### src/rtl/tick_event_logger_if.sv
// Read-side valid/ready channel of the tick event logger.
// The logger drives the master side; the reader uses the slave side.
`timescale 1ns/1ps
interface tick_event_logger_if #(
    parameter int DW = 16
);
    logic          rd_valid;
    logic          rd_ready;
    logic [DW-1:0] rd_data;

    modport master (
        output rd_valid,
        output rd_data,
        input  rd_ready
    );

    modport slave (
        input  rd_valid,
        input  rd_data,
        output rd_ready
    );
endinterface

### src/rtl/tick_event_logger.sv
// Timestamps every detector tick with a free-running cycle counter and queues
// the stamps in a small FWFT FIFO drained over a valid/ready channel.
`timescale 1ns/1ps
module tick_event_logger #(
    parameter  int TS_W  = 16,
    parameter  int DEPTH = 8,
    parameter  int CNT_W = 8,
    localparam int AW    = $clog2(DEPTH)
) (
    input  logic                 clk,
    input  logic                 rst_n,
    input  logic                 tick,
    input  logic                 clear,
    tick_event_logger_if.master  rd_if,
    output logic [AW:0]          fifo_level,
    output logic [CNT_W-1:0]     tick_count,
    output logic                 overflow
);

    localparam logic [AW:0] LEVEL_FULL = (AW+1)'(DEPTH);

    logic [TS_W-1:0]  r_ts;
    logic [TS_W-1:0]  r_mem [DEPTH];
    logic [TS_W-1:0]  r_rd_data;
    logic [AW-1:0]    r_wr_ptr;
    logic [AW-1:0]    r_rd_ptr;
    logic [AW:0]      r_level;
    logic [CNT_W-1:0] r_count;
    logic             r_overflow;

    logic             w_empty;
    logic             w_full;
    logic             w_pop;
    logic             w_push;
    logic             w_drop;
    logic [AW-1:0]    w_rd_ptr_inc;
    logic [AW:0]      w_level_next;
    logic [TS_W-1:0]  w_head_next;

    assign w_empty      = (r_level == '0);
    assign w_full       = (r_level == LEVEL_FULL);
    assign w_pop        = !w_empty && rd_if.rd_ready && !clear;
    // A full FIFO still accepts a tick when the head is popped at the same edge.
    assign w_push       = tick && !clear && (!w_full || w_pop);
    assign w_drop       = tick && !clear && w_full && !w_pop;
    assign w_rd_ptr_inc = r_rd_ptr + 1'b1;

    always_comb begin
        w_level_next = r_level;
        case ({w_push, w_pop})
            2'b10:   w_level_next = r_level + 1'b1;
            2'b01:   w_level_next = r_level - 1'b1;
            default: w_level_next = r_level;
        endcase
    end

    // Next value of the registered head: the incoming stamp when it becomes the
    // only entry, the following slot after a pop, otherwise the last value.
    always_comb begin
        w_head_next = r_rd_data;
        if (w_push && (w_empty || (w_pop && r_level == (AW+1)'(1)))) begin
            w_head_next = r_ts;
        end else if (w_pop && r_level != (AW+1)'(1)) begin
            w_head_next = r_mem[w_rd_ptr_inc];
        end
    end

    always_ff @(posedge clk) begin
        if (w_push) begin
            r_mem[r_wr_ptr] <= r_ts;
        end
    end

    always_ff @(posedge clk or negedge rst_n) begin
        if (!rst_n) begin
            r_ts       <= '0;
            r_rd_data  <= '0;
            r_wr_ptr   <= '0;
            r_rd_ptr   <= '0;
            r_level    <= '0;
            r_count    <= '0;
            r_overflow <= 1'b0;
        end else if (clear) begin
            r_ts       <= '0;
            r_wr_ptr   <= '0;
            r_rd_ptr   <= '0;
            r_level    <= '0;
            r_count    <= '0;
            r_overflow <= 1'b0;
        end else begin
            r_ts      <= r_ts + 1'b1;
            r_rd_data <= w_head_next;
            r_level   <= w_level_next;
            if (w_push) begin
                r_wr_ptr <= r_wr_ptr + 1'b1;
            end
            if (w_pop) begin
                r_rd_ptr <= w_rd_ptr_inc;
            end
            if (tick && !(&r_count)) begin
                r_count <= r_count + 1'b1;
            end
            if (w_drop) begin
                r_overflow <= 1'b1;
            end
        end
    end

    assign rd_if.rd_valid = !w_empty;
    assign rd_if.rd_data  = r_rd_data;
    assign fifo_level     = r_level;
    assign tick_count     = r_count;
    assign overflow       = r_overflow;

endmodule

### src/flat_wrapper.sv
// flat-port wrapper written by rule: the top's interface ports become plain ports
module tick_event_logger_flat 
#(
    parameter  int TS_W  = 16,
    parameter  int DEPTH = 8,
    parameter  int CNT_W = 8,
    localparam int AW    = $clog2(DEPTH)
)
  (clk, rst_n, tick, clear, fifo_level, tick_count, overflow, rd_if_rd_valid, rd_if_rd_data, rd_if_rd_ready);
  tick_event_logger_if #(.DW(TS_W)) rd_if_i ();
  input  logic clk;
  input  logic rst_n;
  input  logic tick;
  input  logic clear;
  output logic [AW:0] fifo_level;
  output logic [CNT_W-1:0] tick_count;
  output logic overflow;
  output wire logic [$bits(rd_if_i.rd_valid)-1:0] rd_if_rd_valid;
  output wire logic [$bits(rd_if_i.rd_data)-1:0] rd_if_rd_data;
  input wire logic [$bits(rd_if_i.rd_ready)-1:0] rd_if_rd_ready;
  assign rd_if_rd_valid = rd_if_i.rd_valid;
  assign rd_if_rd_data = rd_if_i.rd_data;
  assign rd_if_i.rd_ready = rd_if_rd_ready;
  tick_event_logger #(.TS_W(TS_W), .DEPTH(DEPTH), .CNT_W(CNT_W)) u_core (.clk(clk), .rst_n(rst_n), .tick(tick), .clear(clear), .rd_if(rd_if_i), .fifo_level(fifo_level), .tick_count(tick_count), .overflow(overflow));
endmodule
### config.mk
export PLATFORM = asap7
export DESIGN_NAME = tick_event_logger_flat
export DESIGN_NICKNAME = d
export VERILOG_FILES = /design/src/rtl/tick_event_logger_if.sv /design/src/rtl/tick_event_logger.sv /design/src/flat_wrapper.sv
export SDC_FILE = /design/constraint.sdc
export NUM_CORES = 1
export LEC_CHECK = 0
export BUFFER_PORTS_ARGS = -buffer_cell BUFx2_ASAP7_75t_R
export CORE_MARGIN = 3
export CORE_UTILIZATION = 62
export CORNER = TC
export DETAILED_ROUTE_END_ITERATION = 7
export PLACE_DENSITY = 0.82
export SKIP_CTS_REPAIR_TIMING = 1
export SYNTH_ARGS = -nofsm -noshare
export SYNTH_HDL_FRONTEND = slang
export SYNTH_SLANG_ARGS = --single-unit
### constraint.sdc
# times in ps, capacitances in fF
create_clock -name clk -period 330 [get_ports clk]
set_input_delay 33 -clock clk [delete_from_list [all_inputs] [get_ports clk]]
set_output_delay 33 -clock clk [all_outputs]
set_load 1 [all_outputs]
==> impl_metrics.yaml, run 1 <==
run_status:
  outcome: "complete, no violations"
clocking:
  cts_inserted_buffers: 17
  path_clk_slew_ps: 19
  cts_tree: "built"
  cts-htree-levels: 4
  cts_root_buf: "BUFx4"
  clockBufferDepth: 2
  clock_sinks: 179
  clk_latency_ps: 87
sta:
  whs_ps: 2.71
  period_share: 0.969
  setup_violations: 0
  fmax_mhz: 3130
  setup_slack_ps: 10.2
  period_needed_ps: 320
  finClkSkew_ps: 6.48
  slew_viol_final: 0
  fin_setup_tns_ps: 0
  max_slew_margin: 0.208
  rsz0062_at_grt: "false"
  hold_viol: 0
  tightest_slew_ps: 254
yosys:
  synth_top_cells_by_count: "143 x AND2x2, 128 x DFFHQNx1, 127 x AOI21x1"
  synth_area_per_cell_sq_um: 0.145
  yosys_register_bits: 179
  synth_top_area_share: 0.298
  synth_ff_type: "DFFHQNx1"
  synth_cell_types: 40
  yosysWarnings: 1
  synth_top_area_cell: "DFFHQNx1"
  ys_top_cells_by_area: "DFFHQNx1 30%, DFFASRHQNx1 15%, AOI21x1 12%"
  synth_cells: 865
  ys_seq_area_frac: 0.452
  yosysMostFrequentCell: "AND2x2"
  async_flop_share: 0.285
  syn_area_sq_um: 125
worst_setup_path:
  cp-end-kind: "flop"
  worstSetupStartpointType: "flop"
  worstSetupPathType: "flop to flop"
  arrival_ps: 386
  cp_max_fo: 21
  worstPathRequired_ps: 396
  r2r_setup_slack_ps: 10
power:
  ir_worst_vdd_mv: 5.22
  power_density_mw_per_mm2: 14500
  power_w: 0.00198
  p_leak_nw: 127
floorplan:
  io_pins: 35
  die_h_um: 20.2
  initial_utilization: 0.643
  core_sq_um: 195
  die_area_sq_um: 409
  die_w_um: 20.2
  row_count: 51
cells_and_area:
  drive_above_1_share: 0.407
  area_delta_synth_final_pct: 9.19
  final_cell_area_sq_um: 137
  num_antenna_cells: 0
  finish.net_count: 944
place:
  portBuffers: 34
  post-dp-hpwl_mm: 1.89
  place_congestion: 0.568
  placed_area_sq_um: 131
  dp_slack_ps: 16.0
grt:
  grt_pass1_wl_mm: 4.24
  grt_util_all_layers: 0.0798
  grt_overflow: 0
  grt_max_degree: 52
  grt_pass1_vias: 7850
drt:
  drtIter0Drc: 228
  dr.pass1.iters: 4
  routed_wl_mm: 2.72
  post_drt_wl_per_cell_um: 2.58
  vias_per_cell: 8.05
  antenna_left: 0
  vias: 8488
  drc: 0
hold_path:
  hold_class: "primary input to async pin"
job:
  maxCapViolations: 0
[path summary, 6_finish.rpt]
kind | cells after the start | start | endpoint
worst min register to register | 1 | u_core.r_mem[2][8]$_DFFE_PP_ | u_core.r_mem[2][8]$_DFFE_PP_
worst max-delay path | 5 | u_core.r_rd_ptr[1]$_DFFE_PN0P_ | u_core.rd_if.rd_data[0]$_DFFE_PN0P_
worst min-delay path | 2 | rst_n | u_core.overflow$_DFFE_PN0P_
worst max register to register | 5 | u_core.r_rd_ptr[1]$_DFFE_PN0P_ | u_core.rd_if.rd_data[0]$_DFFE_PN0P_
max in group asynchronous | 2 | rst_n | u_core.rd_if.rd_data[5]$_DFFE_PN0P_
min in group clk | 3 | tick | u_core.overflow$_DFFE_PN0P_
[sequential cells by signal, summed over array words and instances, names as in the netlist]
signal	count
u_core.r_rd_ptr	3
u_core.fifo_level	4
u_core.tick_count	8
u_core.overflow	1
u_core.rd_if.rd_data	16
u_core.r_ts	16
u_core.r_mem	128
u_core.r_wr_ptr	3
[metal layers]
| metal | up-vias | share of wire | GRT usage | routed length (um) |
|---|---|---|---|---|
| M5 | 0 | 0.018 | 0.0147 | 50 |
| M2 | 4709 | 0.34 | 0.174 | 918 |
| M7 | - | 0 | 0 | 0 |
| M3 | 635 | 0.51 | 0.170 | 1390 |
| M6 | 0 | 0 | 0 | 0 |
| M1 | 3084 | - | - | - |
| M4 | 60 | 0.13 | 0.0256 | 357 |
[cell type report]
class / count / area [sq um]
tie cells: 51 / 2.23
clock inverters: 13 / 2.04
repair buffers: 84 / 6.94
multi-input cells: 565 / 60.1
inverters: 41 / 1.92
well taps: 102 / 2.97
flip-flops and latches: 179 / 56.7
clock buffers: 19 / 4.01
fillers: 952 / 58.0
[cell families (layout without fill, tap and decap cells)]
kind of cell,count (synthesis),count (layout),synth area share
other,1,51,0.000349
AO/OA/AOI/OAI,288,288,0.273
XOR/XNOR,10,10,0.0128
AND/OR/NAND/NOR,267,267,0.193
flip-flops,179,179,0.452
buffers and inverters,120,157,0.0688
[stage by stage]
step	util	cells
global route	0.702	1054
floorplan	-	915
detailed placement	0.670	1020
finish	0.702	1054
CTS	0.701	1052
global placement	0.670	1020
[report_power, final]
group	switching [W]	total (W)	internal, W	leakage [nW]
logic	0.000246	0.000514	0.000267	83.0
clock network	0.000273	0.000553	0.000281	7.81
registers	0.000107	0.000913	0.000806	36.0
[cells in the final DEF (no fill, tap or decap), types with 3 or more instances in the layout]
cell type / instances
AND2x2: 143
AND2x4: 3
AND3x1: 30
AO21x1: 36
AOI21x1: 127
BUFx10: 17
BUFx2: 36
BUFx3: 46
CKINVDCx6p67: 3
DFFASRHQNx1: 51
DFFHQNx1: 128
INVx1: 37
INVx3: 3
INVx5: 4
INVx6: 4
NAND2x1: 21
NOR2x1: 11
OA211x2: 39
OA21x2: 6
OA222x2: 6
OA22x2: 45
OAI21x1: 23
OR2x2: 9
OR3x1: 24
OR4x1: 14
TIEHIx1: 51
XNOR2x2: 6
XOR2x2: 4
[critical path: stages, from the launching register on]
cell and delay (ps):
DFFASRHQNx1 85, INVx2 36, NAND2x1 69, OA22x2 48, OA211x2 37, OAI21x1 14
Power figures use the tool's default switching activity.
==> run 2: changes to the inputs <==
--- a/config.mk
+++ b/config.mk
@@ -7,10 +7,10 @@
 export LEC_CHECK = 0
 export BUFFER_PORTS_ARGS = -buffer_cell BUFx2_ASAP7_75t_R
 export CORE_MARGIN = 3
-export CORE_UTILIZATION = 62
+export CORE_UTILIZATION = 65
 export CORNER = TC
 export DETAILED_ROUTE_END_ITERATION = 7
-export PLACE_DENSITY = 0.82
+export PLACE_DENSITY = 0.85
 export SKIP_CTS_REPAIR_TIMING = 1
 export SYNTH_ARGS = -nofsm -noshare
 export SYNTH_HDL_FRONTEND = slang
==> constraint.sdc (replaced) <==
# times in ps, capacitances in fF
create_clock -name clk -period 380 [get_ports clk]
set_input_delay 38 -clock clk [delete_from_list [all_inputs] [get_ports clk]]
set_output_delay 38 -clock clk [all_outputs]
set_load 1 [all_outputs]
==> impl_metrics.yaml, run 2 (synthesis results as in run 1) <==
cells_and_area:
  area_delta_synth_final_pct: 7.48
  layout_common_cells: "143 x AND2x2, 128 x DFFHQNx1, 127 x AOI21x1"
  num_antenna_cells: 0
  final_cell_area_sq_um: 135
  regMostFlops: "u_core.r_mem"
  finish.net_count: 930
  fillers: 846
  largest_register_ffs: 128
  drive_above_1_share: 0.397
  mostFrequentLayoutCell: "AND2x2"
  final_util: 0.722
grt:
  grt_util_m3: 0.175
  grt_pass1_vias: 7832
  grt_pass1_wl_mm: 4.17
  grt_util_all_layers: 0.0826
  grt_max_degree: 52
  gr-usage-m2: 0.181
  use_m4: 0.0264
  grt_overflow: 0
  busiest_layer: "M2"
sta:
  max_slew_margin: 0.235
  finClkSkew_ps: 5.96
  hold_viol: 0
  tightest_slew_ps: 245
  period_needed_ps: 340
  slew_viol_final: 0
  fmax_mhz: 2940
  period_share: 0.896
  rsz0062_at_grt: "false"
  fin_setup_tns_ps: 0
  setup_violations: 0
hold_path:
  hp-start: "tick"
  whs_endpoint: "u_core.tick_count[0]$_DFFE_PN0P_"
  hold_class: "primary input to flop"
  whs_path_depth: 4
place:
  placed_area_sq_um: 129
  portBuffers: 34
  post-dp-hpwl_mm: 1.87
  place_congestion: 0.577
worst_setup_path:
  slowest_delay_ps: 94
  worstReg2RegStart: "u_core.fifo_level[0]$_DFFE_PN0P_"
  worstSetupStartpointType: "flop"
  worstSetupPathType: "flop to flop"
  r2r_setup_slack_ps: 40
  critical_path.cell_chain: "INVx5 > OR4x2 > OAI21x1 > OR4x1 > BUFx6f > AOI21x1"
  rr_worst_depth: 6
  rr_endpoint: "u_core.r_mem[1][11]$_DFFE_PP_"
  cp_max_fo: 12
  worstPathRequired_ps: 459
  cp_num_buf_inv: 2
  cp_top_family: "simple AND/OR/NAND/NOR gates"
  arrival_ps: 419
  cp-end-kind: "flop"
  crit_path_top_delay_cell: "DFFASRHQNx1"
  startpoint: "u_core.fifo_level[0]$_DFFE_PN0P_"
job:
  maxCapViolations: 0
floorplan:
  die_w_um: 19.9
  die_h_um: 19.9
  core_sq_um: 187
  row_count: 50
  initial_utilization: 0.671
  die_area_sq_um: 395
  io_pins: 35
drt:
  drtIter0Drc: 285
  drc: 0
  wl_m2_um: 878
  vias_per_cell: 8.13
  routed_wl_mm: 2.70
  dr.pass1.iters: 4
  dr_wl_m3_mm: 1.40
  vias: 8435
  post_drt_wl_per_cell_um: 2.60
  antenna_left: 0
  dr_wl_m4_um: 385
clocking:
  cts_root_buf: "BUFx4"
  path_clk_slew_ps: 17
  clk_latency_ps: 87
  clockBufferDepth: 2
  cts_tree: "built"
  clock_sinks: 179
  cts-htree-levels: 4
  cts_inserted_buffers: 17
run_status:
  outcome: "complete, no violations"
power:
  power_density_mw_per_mm2: 12600
  p_leak_nw: 124
  ir_worst_vdd_mv: 4.41
-- run 2: changes by cell type in the layout (fill, tap and decap cells not counted), sizes merged --
cell and change:
INV +1, CKINVDC -3, BUF -12
-- run 2: area by class of cell --
type                       count  area (sq um)  area share
clock inverter                11          1.14     0.00844
timing repair buffer          70          5.77      0.0429
tie                           51          2.23      0.0166
tap                          100          2.92      0.0216
inverter                      41          1.92      0.0143
clock buffer                  21          4.05      0.0301
sequential                   179          56.7       0.421
multi-input combinational    565          60.0       0.445
-- run 2: worst min-delay path, stage by stage --
cell     delay (ps)
BUFx2            26
OAI21x1          16
NAND2x1           9
AND3x1           17
-- run 2: where the power goes --
| part | switching [W] | internal (W) |
|---|---|---|
| Clock | 0.000226 | 0.000237 |
| Combinational | 0.000208 | 0.000227 |
| Sequential | 0.0000999 | 0.000700 |
-- run 2: worst max path at each step --
stage | end | slack (ps) | cells after the start
2_1_floorplan | u_core.r_ts[10]$_DFF_PN0_ | 68 | 6
3_3_place_gp | u_core.r_mem[1][12]$_DFFE_PP_ | 56 | 6
3_5_place_dp | u_core.r_mem[1][11]$_DFFE_PP_ | 51 | 6
4_1_cts | u_core.r_mem[1][11]$_DFFE_PP_ | 46 | 6
5_1_grt | u_core.r_mem[1][11]$_DFFE_PP_ | 33 | 6
6_report | u_core.r_mem[1][11]$_DFFE_PP_ | 40 | 6
-- run 2: per-stage QoR --
stage               power, W  cells  hold WS [ps]  setup WS (ps)
finish               0.00170   1038          5.64           39.6
global route         0.00174   1038          2.66           32.8
CTS                  0.00170   1036         -8.13           45.6
detailed placement   0.00125   1004          51.9           51.4
global placement     0.00124   1004          51.4           55.6
floorplan            0.00116    915          16.8           67.5
-- run 2: metal layers --
metal	vias up	share of wire
M7	-	0
M6	0	0
M5	4	0.016
M4	57	0.14
M3	668	0.52
M2	4650	0.32
M1	3056	-
==> run 3: changes to the inputs <==
--- a/config.mk
+++ b/config.mk
@@ -7,10 +7,11 @@
 export LEC_CHECK = 0
 export BUFFER_PORTS_ARGS = -buffer_cell BUFx2_ASAP7_75t_R
 export CORE_MARGIN = 3
-export CORE_UTILIZATION = 65
+export CORE_UTILIZATION = 62
 export CORNER = TC
 export DETAILED_ROUTE_END_ITERATION = 7
-export PLACE_DENSITY = 0.85
+export PLACE_DENSITY = 0.82
+export REMOVE_ABC_BUFFERS = 1
 export SKIP_CTS_REPAIR_TIMING = 1
 export SYNTH_ARGS = -nofsm -noshare
 export SYNTH_HDL_FRONTEND = slang
==> constraint.sdc (replaced) <==
# times in ps, capacitances in fF
create_clock -name clk -period 320 [get_ports clk]
set_input_delay 32 -clock clk [delete_from_list [all_inputs] [get_ports clk]]
set_output_delay 32 -clock clk [all_outputs]
set_load 1 [all_outputs]
==> impl_metrics.yaml, run 3 (synthesis results as in run 1) <==
worst_setup_path:
  cp_num_buf_inv: 2
  critical_path.cell_chain: "BUFx6f > BUFx3 > AND3x1 > OR3x1 > NAND2x1 > OA22x2 > OAI21x1"
  crit_path_top_delay_cell: "DFFASRHQNx1"
  cp_top_family: "simple AND/OR/NAND/NOR gates"
  worstSetupPathType: "flop to flop"
  worstSetupStartpointType: "flop"
  slowest_delay_ps: 75
  cp_max_fo: 16
  cp-end-kind: "flop"
  arrival_ps: 391
  worstPathRequired_ps: 397
sta:
  setup_violations: 0
  period_needed_ps: 314
  rsz0062_at_grt: "false"
  slew_viol_final: 0
  fmax_mhz: 3190
  max_slew_margin: 0.564
  tightest_slew_ps: 140
  whs_ps: 4.72
  hold_viol: 0
  finClkSkew_ps: 7.37
  period_share: 0.980
floorplan:
  row_count: 51
  die_w_um: 20.2
  die_h_um: 20.2
  initial_utilization: 0.643
  io_pins: 35
  die_area_sq_um: 409
  core_sq_um: 195
power:
  p_int_w: 0.00144
  power_switching_share: 0.305
  p_leak_nw: 130
  combPwrFrac: 0.270
  seq_power_share: 0.455
  power_w: 0.00207
  p_sw_w: 0.000629
  ir_worst_vdd_mv: 5.82
  clkPwrFrac: 0.276
  power_density_mw_per_mm2: 15000
cells_and_area:
  drive_above_1_share: 0.413
  num_antenna_cells: 0
  mostFrequentLayoutCell: "AND2x2"
  seqCellArea_sq_um: 56.7
  regMostFlops: "u_core.r_mem"
  area_delta_synth_final_pct: 9.82
  finish.net_count: 955
  fillers: 872
  largest_register_ffs: 128
  layout_common_cells: "143 x AND2x2, 128 x DFFHQNx1, 127 x AOI21x1"
  multiInputGateArea_sq_um: 60.0
  final_util: 0.706
drt:
  routed_wl_mm: 2.81
  dr.pass1.iters: 4
  vias: 8540
  drtIter0Drc: 233
  vias_per_cell: 8.02
  top_layer: "M5"
  dr_wl_m3_mm: 1.46
  drc: 0
  dr_wl_m4_um: 392
  post_drt_wl_per_cell_um: 2.64
  wl_m2_um: 920
  antenna_left: 0
clocking:
  cts-htree-levels: 4
  cts_root_buf: "BUFx4"
  clk_latency_ps: 88
  clockBufferDepth: 2
  cts_tree: "built"
  clock_sinks: 179
  path_clk_slew_ps: 18
  cts_inserted_buffers: 17
place:
  post-dp-hpwl_mm: 1.90
  place_congestion: 0.568
  portBuffers: 34
grt:
  grt_pass1_vias: 7906
  grt_pass1_wl_mm: 4.34
  grt_util_all_layers: 0.0826
  grt_max_degree: 34
  grt_overflow: 0
job:
  maxCapViolations: 0
run_status:
  outcome: "complete, no violations"
hold_path:
  hold_class: "primary input to async pin"
[run 3: cell count changes in the layout (fill, tap and decap cells not counted), moves of 3 or more]
cell,previous run,this run
INVx6,4,1
BUFx2,37,44
BUFx3,31,42
BUFx6f,3,12
[run 3: worst paths after layout]
kind	slack [ps]	from	to	cells after the start
setup / recovery	6	u_core.fifo_level[1]$_DFFE_PN0P_	u_core.rd_if.rd_data[14]$_DFFE_PN0P_	7
max in group asynchronous	244	rst_n	u_core.rd_if.rd_data[15]$_DFFE_PN0P_	5
min in group clk	8	rd_if_rd_ready	u_core.overflow$_DFFE_PN0P_	4
setup reg to reg	6	u_core.fifo_level[1]$_DFFE_PN0P_	u_core.rd_if.rd_data[14]$_DFFE_PN0P_	7
hold reg to reg	52	u_core.r_mem[2][9]$_DFFE_PP_	u_core.r_mem[2][9]$_DFFE_PP_	1
hold / removal	5	rst_n	u_core.r_ts[4]$_DFF_PN0_	5
[run 3: cell type report]
| class | count | share of cell area |
|---|---|---|
| Timing Repair Buffer | 95 | 0.0611 |
| Multi-Input combinational cell | 565 | 0.436 |
| Clock inverter | 8 | 0.00561 |
| Inverter | 41 | 0.0141 |
| Sequential cell | 179 | 0.412 |
| Clock buffer | 24 | 0.0337 |
| Tap cell | 102 | 0.0216 |
| Tie cell | 51 | 0.0162 |
[run 3: tightest hold or removal path, delay by kind of cell]
| kind | cells | cell delay (ps) |
|---|---|---|
| buf+inv | 5 | 90 |
[run 3: layer usage]
metal,global-route usage,up-vias
M5,0.0141,0
M4,0.0288,50
M3,0.177,663
M6,0,0
M1,-,3106
M2,0.178,4721
M7,0,-
[run 3: power by group through the flow]
stage          clock (W)  combinational [W]  sequential (W)
4_1_cts         0.000568           0.000539        0.000939
5_1_grt         0.000588           0.000583        0.000946
3_3_place_gp           0           0.000525        0.000954
2_1_floorplan          0           0.000386        0.000957
6_report        0.000570           0.000557        0.000939
3_5_place_dp           0           0.000536        0.000959
[run 3: stage by stage]
step	setup WS, ps	instances	TNS, ps	cell area (sq um)
after detailed placement	20.1	1021	0	131
after floorplan	-34.4	836	-2652	121
after global routing	4.03	1065	0	138
after CTS	-0.191	1053	-0.191	137
final	6.36	1065	0	138
after global placement	22.2	1021	0	131
